[src/rtl/cpu_pkg.sv]
// Shared CPU front-end definitions: instruction geometry and the fetch queue entry layout.
package cpu_pkg;

    localparam int unsigned XLEN_DEFAULT = 32;
    localparam int unsigned INST_BYTES   = 4;
    localparam logic [XLEN_DEFAULT-1:0] NOP_INST = 32'h0000_0000;

    typedef struct packed {
        logic [XLEN_DEFAULT-1:0] inst;
        logic [XLEN_DEFAULT-1:0] pc;
    } fetch_entry_t;

endpackage

[src/rtl/fetch_fifo.sv]
// Synchronous FIFO holding fetched {inst, pc} pairs; flush empties it in one cycle.
module fetch_fifo #(
    parameter int unsigned DEPTH = 4,
    parameter int unsigned WIDTH = 64,
    localparam int unsigned CW   = $clog2(DEPTH + 1)
) (
    input  logic             clk,
    input  logic             reset,
    input  logic             push_i,
    input  logic [WIDTH-1:0] push_data_i,
    input  logic             pop_i,
    input  logic             flush_i,
    output logic [WIDTH-1:0] head_o,
    output logic [CW-1:0]    count_o
);

    localparam int unsigned AW = $clog2(DEPTH);

    logic [WIDTH-1:0] mem_q [DEPTH];
    logic [AW-1:0]    wr_ptr_q, wr_ptr_d;
    logic [AW-1:0]    rd_ptr_q, rd_ptr_d;
    logic [CW-1:0]    count_q, count_d;
    logic             do_push, do_pop;

    assign do_push = push_i && (count_q != CW'(DEPTH));
    assign do_pop  = pop_i && (count_q != '0);

    // Pointers wrap naturally because DEPTH is a power of two.
    always_comb begin
        wr_ptr_d = wr_ptr_q;
        rd_ptr_d = rd_ptr_q;
        count_d  = count_q;
        if (flush_i) begin
            wr_ptr_d = '0;
            rd_ptr_d = '0;
            count_d  = '0;
        end else begin
            if (do_push) wr_ptr_d = wr_ptr_q + AW'(1);
            if (do_pop)  rd_ptr_d = rd_ptr_q + AW'(1);
            case ({do_push, do_pop})
                2'b10:   count_d = count_q + CW'(1);
                2'b01:   count_d = count_q - CW'(1);
                default: count_d = count_q;
            endcase
        end
    end

    always_ff @(posedge clk or posedge reset) begin
        if (reset) begin
            wr_ptr_q <= '0;
            rd_ptr_q <= '0;
            count_q  <= '0;
            for (int i = 0; i < int'(DEPTH); i++) mem_q[i] <= '0;
        end else begin
            wr_ptr_q <= wr_ptr_d;
            rd_ptr_q <= rd_ptr_d;
            count_q  <= count_d;
            if (do_push && !flush_i) mem_q[wr_ptr_q] <= push_data_i;
        end
    end

    assign head_o  = mem_q[rd_ptr_q];
    assign count_o = count_q;

endmodule

[src/rtl/fetch_prefetch_unit.sv]
// Prefetching fetch stage: credit-limited in-order memory requests, a decoupling queue to decode,
// and redirect handling that flushes the queue and drops stale in-flight responses.
module fetch_prefetch_unit
    import cpu_pkg::*;
#(
    parameter int unsigned     XLEN      = XLEN_DEFAULT,
    parameter int unsigned     DEPTH     = 4,
    parameter int unsigned     MAX_OUTST = 4,
    parameter logic [XLEN-1:0] RESET_PC  = '0
) (
    input  logic            clk,
    input  logic            reset,
    output logic            req_valid,
    input  logic            req_ready,
    output logic [XLEN-1:0] req_addr,
    input  logic            rsp_valid,
    input  logic [XLEN-1:0] rsp_data,
    input  logic            redirect_valid,
    input  logic [XLEN-1:0] redirect_pc,
    output logic            inst_valid,
    input  logic            inst_ready,
    output logic [XLEN-1:0] inst,
    output logic [XLEN-1:0] inst_pc,
    output logic            err
);

    localparam int unsigned CW = $clog2(DEPTH + 1);
    localparam int unsigned OW = $clog2(MAX_OUTST + 1);

    logic [XLEN-1:0]   pc_q, pc_d;
    logic [XLEN-1:0]   rsp_pc_q, rsp_pc_d;
    logic [OW-1:0]     outst_q, outst_d;
    logic [OW-1:0]     drop_q, drop_d;
    logic              err_q, err_d;
    logic [CW-1:0]     count;
    logic [2*XLEN-1:0] head;
    logic [31:0]       occupancy;
    logic [XLEN-1:0]   redir_pc;
    logic              issue, rsp_ok, push, pop;

    // Queue slots already spoken for: buffered words plus live (non-stale) requests.
    assign occupancy = 32'(count) + 32'(outst_q - drop_q);
    assign req_valid = !reset && !redirect_valid && (occupancy < DEPTH)
                       && (32'(outst_q) < MAX_OUTST);
    assign req_addr  = pc_q;

    assign redir_pc = redirect_pc & ~XLEN'(3);
    assign issue    = req_valid && req_ready;
    assign rsp_ok   = rsp_valid && (outst_q != '0);
    assign push     = rsp_ok && (drop_q == '0) && !redirect_valid;
    assign pop      = inst_valid && inst_ready && !redirect_valid;

    always_comb begin
        pc_d     = pc_q;
        rsp_pc_d = rsp_pc_q;
        drop_d   = drop_q;
        outst_d  = outst_q + OW'(issue) - OW'(rsp_ok);
        err_d    = err_q | (rsp_valid && (outst_q == '0));
        if (redirect_valid) begin
            pc_d     = redir_pc;
            rsp_pc_d = redir_pc;
            drop_d   = outst_q - OW'(rsp_ok);
        end else begin
            if (issue) pc_d = pc_q + XLEN'(INST_BYTES);
            if (push)  rsp_pc_d = rsp_pc_q + XLEN'(INST_BYTES);
            if (rsp_ok && (drop_q != '0)) drop_d = drop_q - OW'(1);
        end
    end

    always_ff @(posedge clk or posedge reset) begin
        if (reset) begin
            pc_q     <= RESET_PC;
            rsp_pc_q <= RESET_PC;
            outst_q  <= '0;
            drop_q   <= '0;
            err_q    <= 1'b0;
        end else begin
            pc_q     <= pc_d;
            rsp_pc_q <= rsp_pc_d;
            outst_q  <= outst_d;
            drop_q   <= drop_d;
            err_q    <= err_d;
        end
    end

    fetch_fifo #(
        .DEPTH (DEPTH),
        .WIDTH (2 * XLEN)
    ) u_fifo (
        .clk         (clk),
        .reset       (reset),
        .push_i      (push),
        .push_data_i ({rsp_data, rsp_pc_q}),
        .pop_i       (pop),
        .flush_i     (redirect_valid),
        .head_o      (head),
        .count_o     (count)
    );

    assign inst_valid = (count != '0);
    assign inst       = head[2*XLEN-1:XLEN];
    assign inst_pc    = head[XLEN-1:0];
    assign err        = err_q;

endmodule

[config.mk]
export PLATFORM = ihp-sg13g2
export DESIGN_NAME = fetch_prefetch_unit
export DESIGN_NICKNAME = d
export VERILOG_FILES = /design/src/rtl/cpu_pkg.sv /design/src/rtl/fetch_fifo.sv /design/src/rtl/fetch_prefetch_unit.sv
export SDC_FILE = /design/constraint.sdc
export NUM_CORES = 1
export LEC_CHECK = 0
export BUFFER_PORTS_ARGS = -buffer_cell sg13g2_buf_1
export CORE_ASPECT_RATIO = 1.1
export CORE_UTILIZATION = 23
export DETAILED_ROUTE_END_ITERATION = 8
export PLACE_DENSITY_LB_ADDON = 0.08
export SLEW_MARGIN = 20
export SYNTH_ARGS = -nofsm -noshare
export SYNTH_HDL_FRONTEND = slang
export SYNTH_SLANG_ARGS = --single-unit
[constraint.sdc]
create_clock -name clk -period 13.5 [get_ports clk]
set_clock_uncertainty 0.1 [all_clocks]
set_input_delay 1.35 -clock clk [delete_from_list [all_inputs] [get_ports clk]]
set_output_delay 1.35 -clock clk [all_outputs]
set_load 0.005 [all_outputs]
=== Word level (Yosys, flattened, before mapping) ===
Cells that the tools add are included.

* $add $sub $neg: 12
* Magnitude comparators: 5
* Equal/unequal tests: 3
* Multiplexer cells: 18
* Bitwise gates (word level): 3
* Reductions and logical operators: 28

{| class="wikitable"
|+ Operator list
! operator !! number
|-
| 256-bit bitwise mux || 1
|-
| 64-bit two-way mux || 3
|-
| 64-bit binary-select mux with 2-bit select || 1
|-
| 64-bit demux with 2-bit select || 1
|-
| 32-bit two-way mux || 4
|-
| 32-bit by 3-bit adder with 32-bit output, second input constant || 2
|-
| 32-bit by 3-bit less-than comparator with 1-bit output, second input constant || 1
|-
| 1-bit logical AND || 15
|-
| 3-bit nonzero test || 4
|-
| 2-bit nonzero test || 5
|-
| 3-bit two-way mux || 3
|-
| 2-bit two-way mux || 4
|-
| 3-bit greater-or-equal comparator, second input constant || 2
|-
| 3-bit zero test || 2
|-
| 2-bit NOT with 3-bit output || 2
|-
| 3-bit case mux with 2 select lines || 1
|-
| 3-bit by 1-bit subtractor with 3-bit output || 2
|-
| 3-bit by 1-bit subtractor with 3-bit output, second input constant || 2
|-
| 4-bit by 4-bit adder with 5-bit output || 1
|-
| 2-bit by 1-bit adder with 2-bit output, second input constant || 2
|-
| 3-bit by 3-bit subtractor with 4-bit output || 1
|-
| 3-bit by 1-bit adder with 3-bit output || 1
|-
| 3-bit by 1-bit adder with 3-bit output, second input constant || 1
|-
| 3-bit by 1-bit less-than comparator with 1-bit output, second input constant || 1
|-
| other kinds (6) || 7
|}

* Flip-flop bits (word level): 334
* Bits of input ports: 70
* Output and inout bits: 99
* Word-level logic and storage cells: 81

=== Longest topological paths before layout ===
Gate-level depths: netlist (run 1).

* Depth after elaboration: 8
* Gate-level depth with buffers: 11
* Gate-level depth less buffers: 7

=== By module ===
From an unflattened synthesis (run 1), not the netlist that was laid out.

* Cell total of the unflattened synthesis: 1180
* Area, all modules: 29091.8 um^2

{| class="wikitable"
|+ By module, submodules not included
! module !! times used !! cells an instance !! area each (um^2) !! sequential area each (um^2)
|-
| fetch_fifo || 1 || 678 || 21449.8 || 12884.1
|-
| fetch_prefetch_unit || 1 || 502 || 7642.0 || 3282.2
|}

=== Least setup slack after synthesis (run 1) ===
OpenSTA, ideal clock, no wires.

* Path type: input to register
* Start: in reset
* End: reg pc_q[14] (netlist: req_addr[14])
* Library setup time: 0.118 ns
* Arrival time: 7.657 ns
* Data required time: 13.282 ns
* Setup slack: 5.624 ns
* Stages on the path: 8
* Buffers on the path: 1
* Cell sequence: inv_1 -> nand4_1 -> or2_1 -> mux2_1 -> nand2_1 -> buf_4 -> nand4_1 -> mux2_1

* Longest elaborated chain between the ends: 6

{| class="wikitable"
|+ RTL lines
! item !! RTL line !! text
|-
| from (decl) || fetch_prefetch_unit.sv:12 || <nowiki>input logic reset,</nowiki>
|-
| 1-bit zero test (no line) || - ||
|-
| 1-bit logical AND (2 in a row) || fetch_prefetch_unit.sv:43 || <nowiki>assign req_valid = !reset && !redirect_valid && (occupancy < DEPTH)</nowiki>
|-
| 1-bit logical AND || fetch_prefetch_unit.sv:44 || <nowiki>&& (32'(outst_q) < MAX_OUTST);</nowiki>
|-
| 1-bit logical AND || fetch_prefetch_unit.sv:48 || <nowiki>assign issue = req_valid && req_ready;</nowiki>
|-
| 2-bit nonzero test (no line) || - ||
|-
| to (signal assigned) || fetch_prefetch_unit.sv:78 || <nowiki>pc_q <= pc_d;</nowiki>
|-
| to (decl) || fetch_prefetch_unit.sv:30 || <nowiki>logic [XLEN-1:0] pc_q, pc_d;</nowiki>
|}

No other way between the ends.
A chain may end at the register's enable or synchronous reset.

=== Worst setup path in the final report (run 1) ===
* Start: reg u_fifo.rd_ptr_q[0]
* End: out inst[2]

* Longest elaborated chain between the ends: 4

{| class="wikitable"
|+ RTL lines
! item !! RTL line !! text
|-
| from (decl) || fetch_fifo.sv:21 || <nowiki>logic [AW-1:0] rd_ptr_q, rd_ptr_d;</nowiki>
|-
| from (signal assigned) || fetch_fifo.sv:56 || <nowiki>rd_ptr_q <= rd_ptr_d;</nowiki>
|-
| 2-bit NOT with 3-bit output (implied by the code) || fetch_fifo.sv:62 || <nowiki>assign head_o = mem_q[rd_ptr_q];</nowiki>
|-
| 64-bit binary-select mux with 2-bit select || fetch_fifo.sv:62 ||
|-
| 64-bit two-way mux (implied by the code) (2 in a row) || fetch_fifo.sv:62 ||
|-
| to (decl) || fetch_prefetch_unit.sv:22 || <nowiki>output logic [XLEN-1:0] inst,</nowiki>
|}

No other way between the ends. The select of a mux whose other input is x is not followed.

==> impl_metrics.ini, run 1 <==
[run_status]
status = complete, no violations

[finish]
post_route_cells_drive_above_1_share_pct = 4.46
diodes = 0
post-route-util_pct = 26.1
final_nets = 1520
fin_area_um2 = 32100
layout_commonest_cell = dfrbpq_1
fillCellCount = 8165
multi_input_area_um2 = 11400
fin_cells = 1456
seq_area_um2 = 15800
layout_common_cells = dfrbpq_1 (322), buf_1 (306), mux2_1 (265), nand2_1 (63), mux4_1 (62)
area_delta_synth_final_pct = 12.8

[global_route]
grt_max_degree = 9
grt_pass1_vias = 11359
grt_util_all_layers_pct = 5.53
grt_pass1_wl_um = 93200
antenna_found_initial = 0
grt_overflow = 0

[pwr]
total_power_mw = 2.96
combPwrFrac_pct = 13.2
static-leakage-power_nw = 5850
cellPowerDensity_nw_per_um2 = 92.1
seqPwrFrac_pct = 54.8
p_int_mw = 2.40
p_sw_uw = 554
p_sw_share_pct = 18.7
power_frac_clock_pct = 32.0
vdd_drop_max_mv = 0.731

[synthesis]
ys_types = 36
syn_area_um2 = 28500
ys_seq_area_share_pct = 55.4
synth_cells = 1208
yosys_warnings = 1
synth-main-ff-cell = dfrbpq_1
syn_avg_cell_area_um2 = 23.6
synth_seq_cells = 322

[setup_path]
cp_max_fo = 8
cp-end-kind = primary output
worstPathArrival_ns = 2.26
worstRegToRegCells = 10
crit_required_ns = 12.05
crit_path_start_kind = register
criticalPathCategory = reg2out

[sta]
setup_viol = 0
hold_viol = 0
fin_crit_ns = 3.71
slew-limit-headroom_pct = 75.8
max_freq_ghz = 0.270
fin_ws_ns = 9.79
drv_fanout = 0
slew_violations = 0
post-route-period-util_pct = 27.5
grt_setup_unrepaired = no
fin_tns_setup_ns = 0
holdWs_ns = 0.187
tightest_slew_ns = 0.606

[clocking]
cts_buffer_depth = 3
cts_sinks = 322
clockRootBuffer = buf_16
post-cts-setup-buffers = 0
cts_made_buffers = 50
clk_latency_ns = 0.29
post_cts_resized = 0
ctsHoldBuffers = 0
clk_pin_slew_ns = 0.02
cts_tree = done
htreeDepth = 3

[route]
routed_wl_um = 63500
drc = 0
viasPerCell = 6.86
wire_per_inst_um = 43.6
via_count = 9985
dr.pass1.iters = 4
drtIter0Drc = 323
postRouteAntennaNets = 0

[die]
start_util_pct = 23.2
n_tap_cell = 0
die_y_um = 404
die_area_um2 = 150000
rows = 97
fp.dieW_um = 370
core_area_um2 = 123000
ios = 169

[placed_design]
io_buffers = 162
place_congestion = 0.501
hpwl_um = 47200
dp_cells = 1398
place_ws_ns = 9.60
dpl-instance-area_um2 = 29500

[job]
drv_cap = 0

[worst_hold_path]
holdPathStages = 2
min_path_type = reg2reg
## registers in the layout (all words and copies together) (netlist names)
register,count
err,1
u_fifo.mem_q,248
u_fifo.rd_ptr_q,2
u_fifo.wr_ptr_q,2
drop_q,3
outst_q,3
u_fifo.count_o,3
req_addr,30
rsp_pc_q,30
## layout make-up
type	instances	share of cell area [%]
Sequential cell	322	49.1
Timing Repair Buffer	306	6.92
Inverter	16	0.271
Multi-Input combinational cell	750	35.4
Tie cell	4	0.0904
Clock buffer	58	8.19
## path summary, 6_finish.rpt
| kind | startpoint | to | slack [ns] |
|---|---|---|---|
| worst min register to register | u_fifo.mem_q[9] | u_fifo.mem_q[9] | 0.19 |
| max in group asynchronous | reset | u_fifo.mem_q[89] | 10.33 |
| worst max-delay path | u_fifo.rd_ptr_q[0] | inst[2] | 9.79 |
| min in group asynchronous | reset | u_fifo.rd_ptr_q[0] | 1.53 |
| worst max register to register | drop_q[1] | req_addr[26] | 10.88 |
| worst min-delay path | u_fifo.mem_q[9] | u_fifo.mem_q[9] | 0.19 |
## cell families after synthesis
kind of cell,synth area share [%]
other cells,0.0255
simple gates,9.65
compound gates,2.97
buf+inv,4.64
mux,25.2
flops,55.4
xor+xnor,2.14
## power groups by stage
stage,sequential (mW),combinational (mW),clock (mW)
floorplan,1.62,0.286,0
global placement,1.63,0.408,0
detailed placement,1.63,0.407,0
CTS,1.62,0.410,0.960
global route,1.64,0.440,0.998
finish,1.62,0.390,0.946
## cell usage after synthesis, types with 7 or more instances
cell / n / share of area [%]
o21ai_1: 32 / 1.0
and2_1: 20 / 0.64
nand3b_1: 10 / 0.45
mux4_1: 62 / 8.3
nand2_1: 63 / 1.6
a21o_1: 15 / 0.67
and3_1: 8 / 0.36
mux2_1: 265 / 17
nand4_1: 15 / 0.57
buf_8: 14 / 1.2
nand3_1: 41 / 1.3
nand2b_1: 11 / 0.35
xnor2_1: 19 / 0.97
dfrbpq_1: 322 / 55
buf_4: 11 / 0.56
a21oi_1: 29 / 0.92
and4_1: 12 / 0.61
nor4_1: 14 / 0.54
nor2_1: 47 / 1.2
buf_2: 35 / 1.1
xor2_1: 23 / 1.2
or2_1: 7 / 0.22
buf_1: 59 / 1.5
nor3_1: 25 / 0.80
nor2b_1: 12 / 0.38
inv_1: 16 / 0.31
## routing by layer
| metal | vias to the layer above | global-route usage (%) | wire length [um] |
|---|---|---|---|
| Metal5 | - | 0 | 0 |
| Metal4 | 0 | 0.0668 | 330 |
| Metal3 | 34 | 9.72 | 31000 |
| Metal2 | 4809 | 12.6 | 32200 |
| Metal1 | 5142 | - | - |
## worst max-delay path, stage by stage, from the launching register on
cell and delay [ns]:
dfrbpq_1 0.25, buf_1 0.41, buf_1 0.44, buf_1 0.44
mux4_1 0.34, buf_1 0.09
(Power assumes the default switching activity.)
==> inputs of run 2 (changes only) <==
==> constraint.sdc (replaced) <==
create_clock -name clk -period 3.3 [get_ports clk]
set_clock_uncertainty 0.1 [all_clocks]
set_input_delay 0.33 -clock clk [delete_from_list [all_inputs] [get_ports clk]]
set_output_delay 0.33 -clock clk [all_outputs]
set_load 0.005 [all_outputs]
==> impl_metrics.ini, run 2 (synthesis results as in run 1) <==
[finish]
area_delta_synth_final_pct = 13.4
multi_input_area_um2 = 11400
top_register = u_fifo.mem_q
fin_area_um2 = 32300
layout_common_cells = dfrbpq_1 (322), buf_1 (309), mux2_1 (265), nand2_1 (63), mux4_1 (62)
fin_cells = 1474
fillCellCount = 8116
post-route-util_pct = 26.3
largest_reg_flops = 248
post_route_cells_drive_above_1_share_pct = 5.50
final_nets = 1538
diodes = 0
seq_area_um2 = 15800
layout_commonest_cell = dfrbpq_1

[sta]
max_freq_ghz = 0.425
holdWs_ns = 0.141
grt_setup_unrepaired = no
drv_fanout = 0
fin_ws_ns = 0.949
fin_tns_setup_ns = 0
post-route-period-util_pct = 71.3
fin_crit_ns = 2.35
slew-limit-headroom_pct = 76.3
tightest_slew_ns = 0.594
hold_viol = 0
setup_viol = 0
slew_violations = 0

[global_route]
antenna_found_initial = 0
grt_pass1_wl_um = 95500
use_metal2_pct = 12.9
grt-busiest-layer = Metal2
grtUsagemetal3_pct = 9.94
metal4_usage_pct = 0
grt_util_all_layers_pct = 5.66
grt_overflow = 0
grt_pass1_vias = 11491
grt_max_degree = 9

[pwr]
static-leakage-power_nw = 5860
total_power_mw = 12.1
cellPowerDensity_nw_per_um2 = 374
vdd_drop_max_mv = 6.86

[clocking]
ctsHoldBuffers = 0
htreeDepth = 3
cts_sinks = 322
post-cts-setup-buffers = 0
clk_pin_slew_ns = 0.03
post_cts_resized = 0
cts_buffer_depth = 3
cts_made_buffers = 50
clockRootBuffer = buf_16
cts_tree = done
clk_latency_ns = 0.29

[route]
postRouteAntennaNets = 0
wire_per_inst_um = 44.0
drtIter0Drc = 327
dr.pass1.iters = 4
via_count = 10008
viasPerCell = 6.79
routed_wl_um = 64900
drc = 0

[setup_path]
criticalPathCategory = reg2reg
crit_chain = xor2_1, or3_1, nand4_1, buf_1, mux2_1, nor2_1, buf_1, nor4_1, nor4_1
crit_path_start_kind = register
cp_max_fo = 8
cp-end-kind = register
slowest_delay_ns = 0.35
worstPathArrival_ns = 2.40
crit_required_ns = 3.35
crit_slowest_cell = nor2_1

[placed_design]
io_buffers = 162
place_ws_ns = 0.759
hpwl_um = 48900
dpl-instance-area_um2 = 29700
place_congestion = 0.494
dp_cells = 1416

[die]
n_tap_cell = 0
die_y_um = 404
rows = 97
ios = 169
core_area_um2 = 123000
fp.dieW_um = 370
die_area_um2 = 150000
start_util_pct = 23.2

[worst_hold_path]
min_path_type = in2reg

[job]
drv_cap = 0

[run_status]
status = complete, no violations
## run 2: changes by cell type in the layout (fill, tap and decap cells not counted), sizes merged
cell / change
buf: +18
## run 2: final cells by class
| type | count | share of cell area, % |
|---|---|---|
| clock buffer | 58 | 8.15 |
| inverter | 16 | 0.287 |
| multi-input combinational | 750 | 35.2 |
| sequential | 322 | 48.9 |
| tie | 4 | 0.0899 |
| timing repair buffer | 324 | 7.40 |
## run 2: path summary, 6_finish.rpt
check	end	slack, ns	depth (start not counted)	from
worst max register to register	req_addr[26]	0.95	9	drop_q[1]
min in group asynchronous	outst_q[1]	0.34	3	reset
worst max-delay path	req_addr[26]	0.95	9	drop_q[1]
max in group asynchronous	u_fifo.mem_q[148]	1.41	8	reset
worst min-delay path	req_addr[4]	0.14	3	redirect_pc[4]
worst min register to register	err	0.19	1	err
## run 2: report_power, final
group          total [mW]  switching [mW]  internal [mW]
combinational        1.60           0.659          0.940
clock                3.87            1.31           2.55
sequential           6.63           0.313           6.31
## run 2: critical path, delay by kind of cell (launching register included)
kind                   cells  cell delay, ns
AND/OR/NAND/NOR            5            0.95
buffers and inverters      2            0.53
flip-flops                 1            0.25
XOR/XNOR                   1            0.21
multiplexers               1            0.18
## run 2: layer usage
layer	vias up	wire length, um
Metal2	4793	32900
Metal1	5183	-
Metal3	32	31800
Metal4	0	187
Metal5	-	0
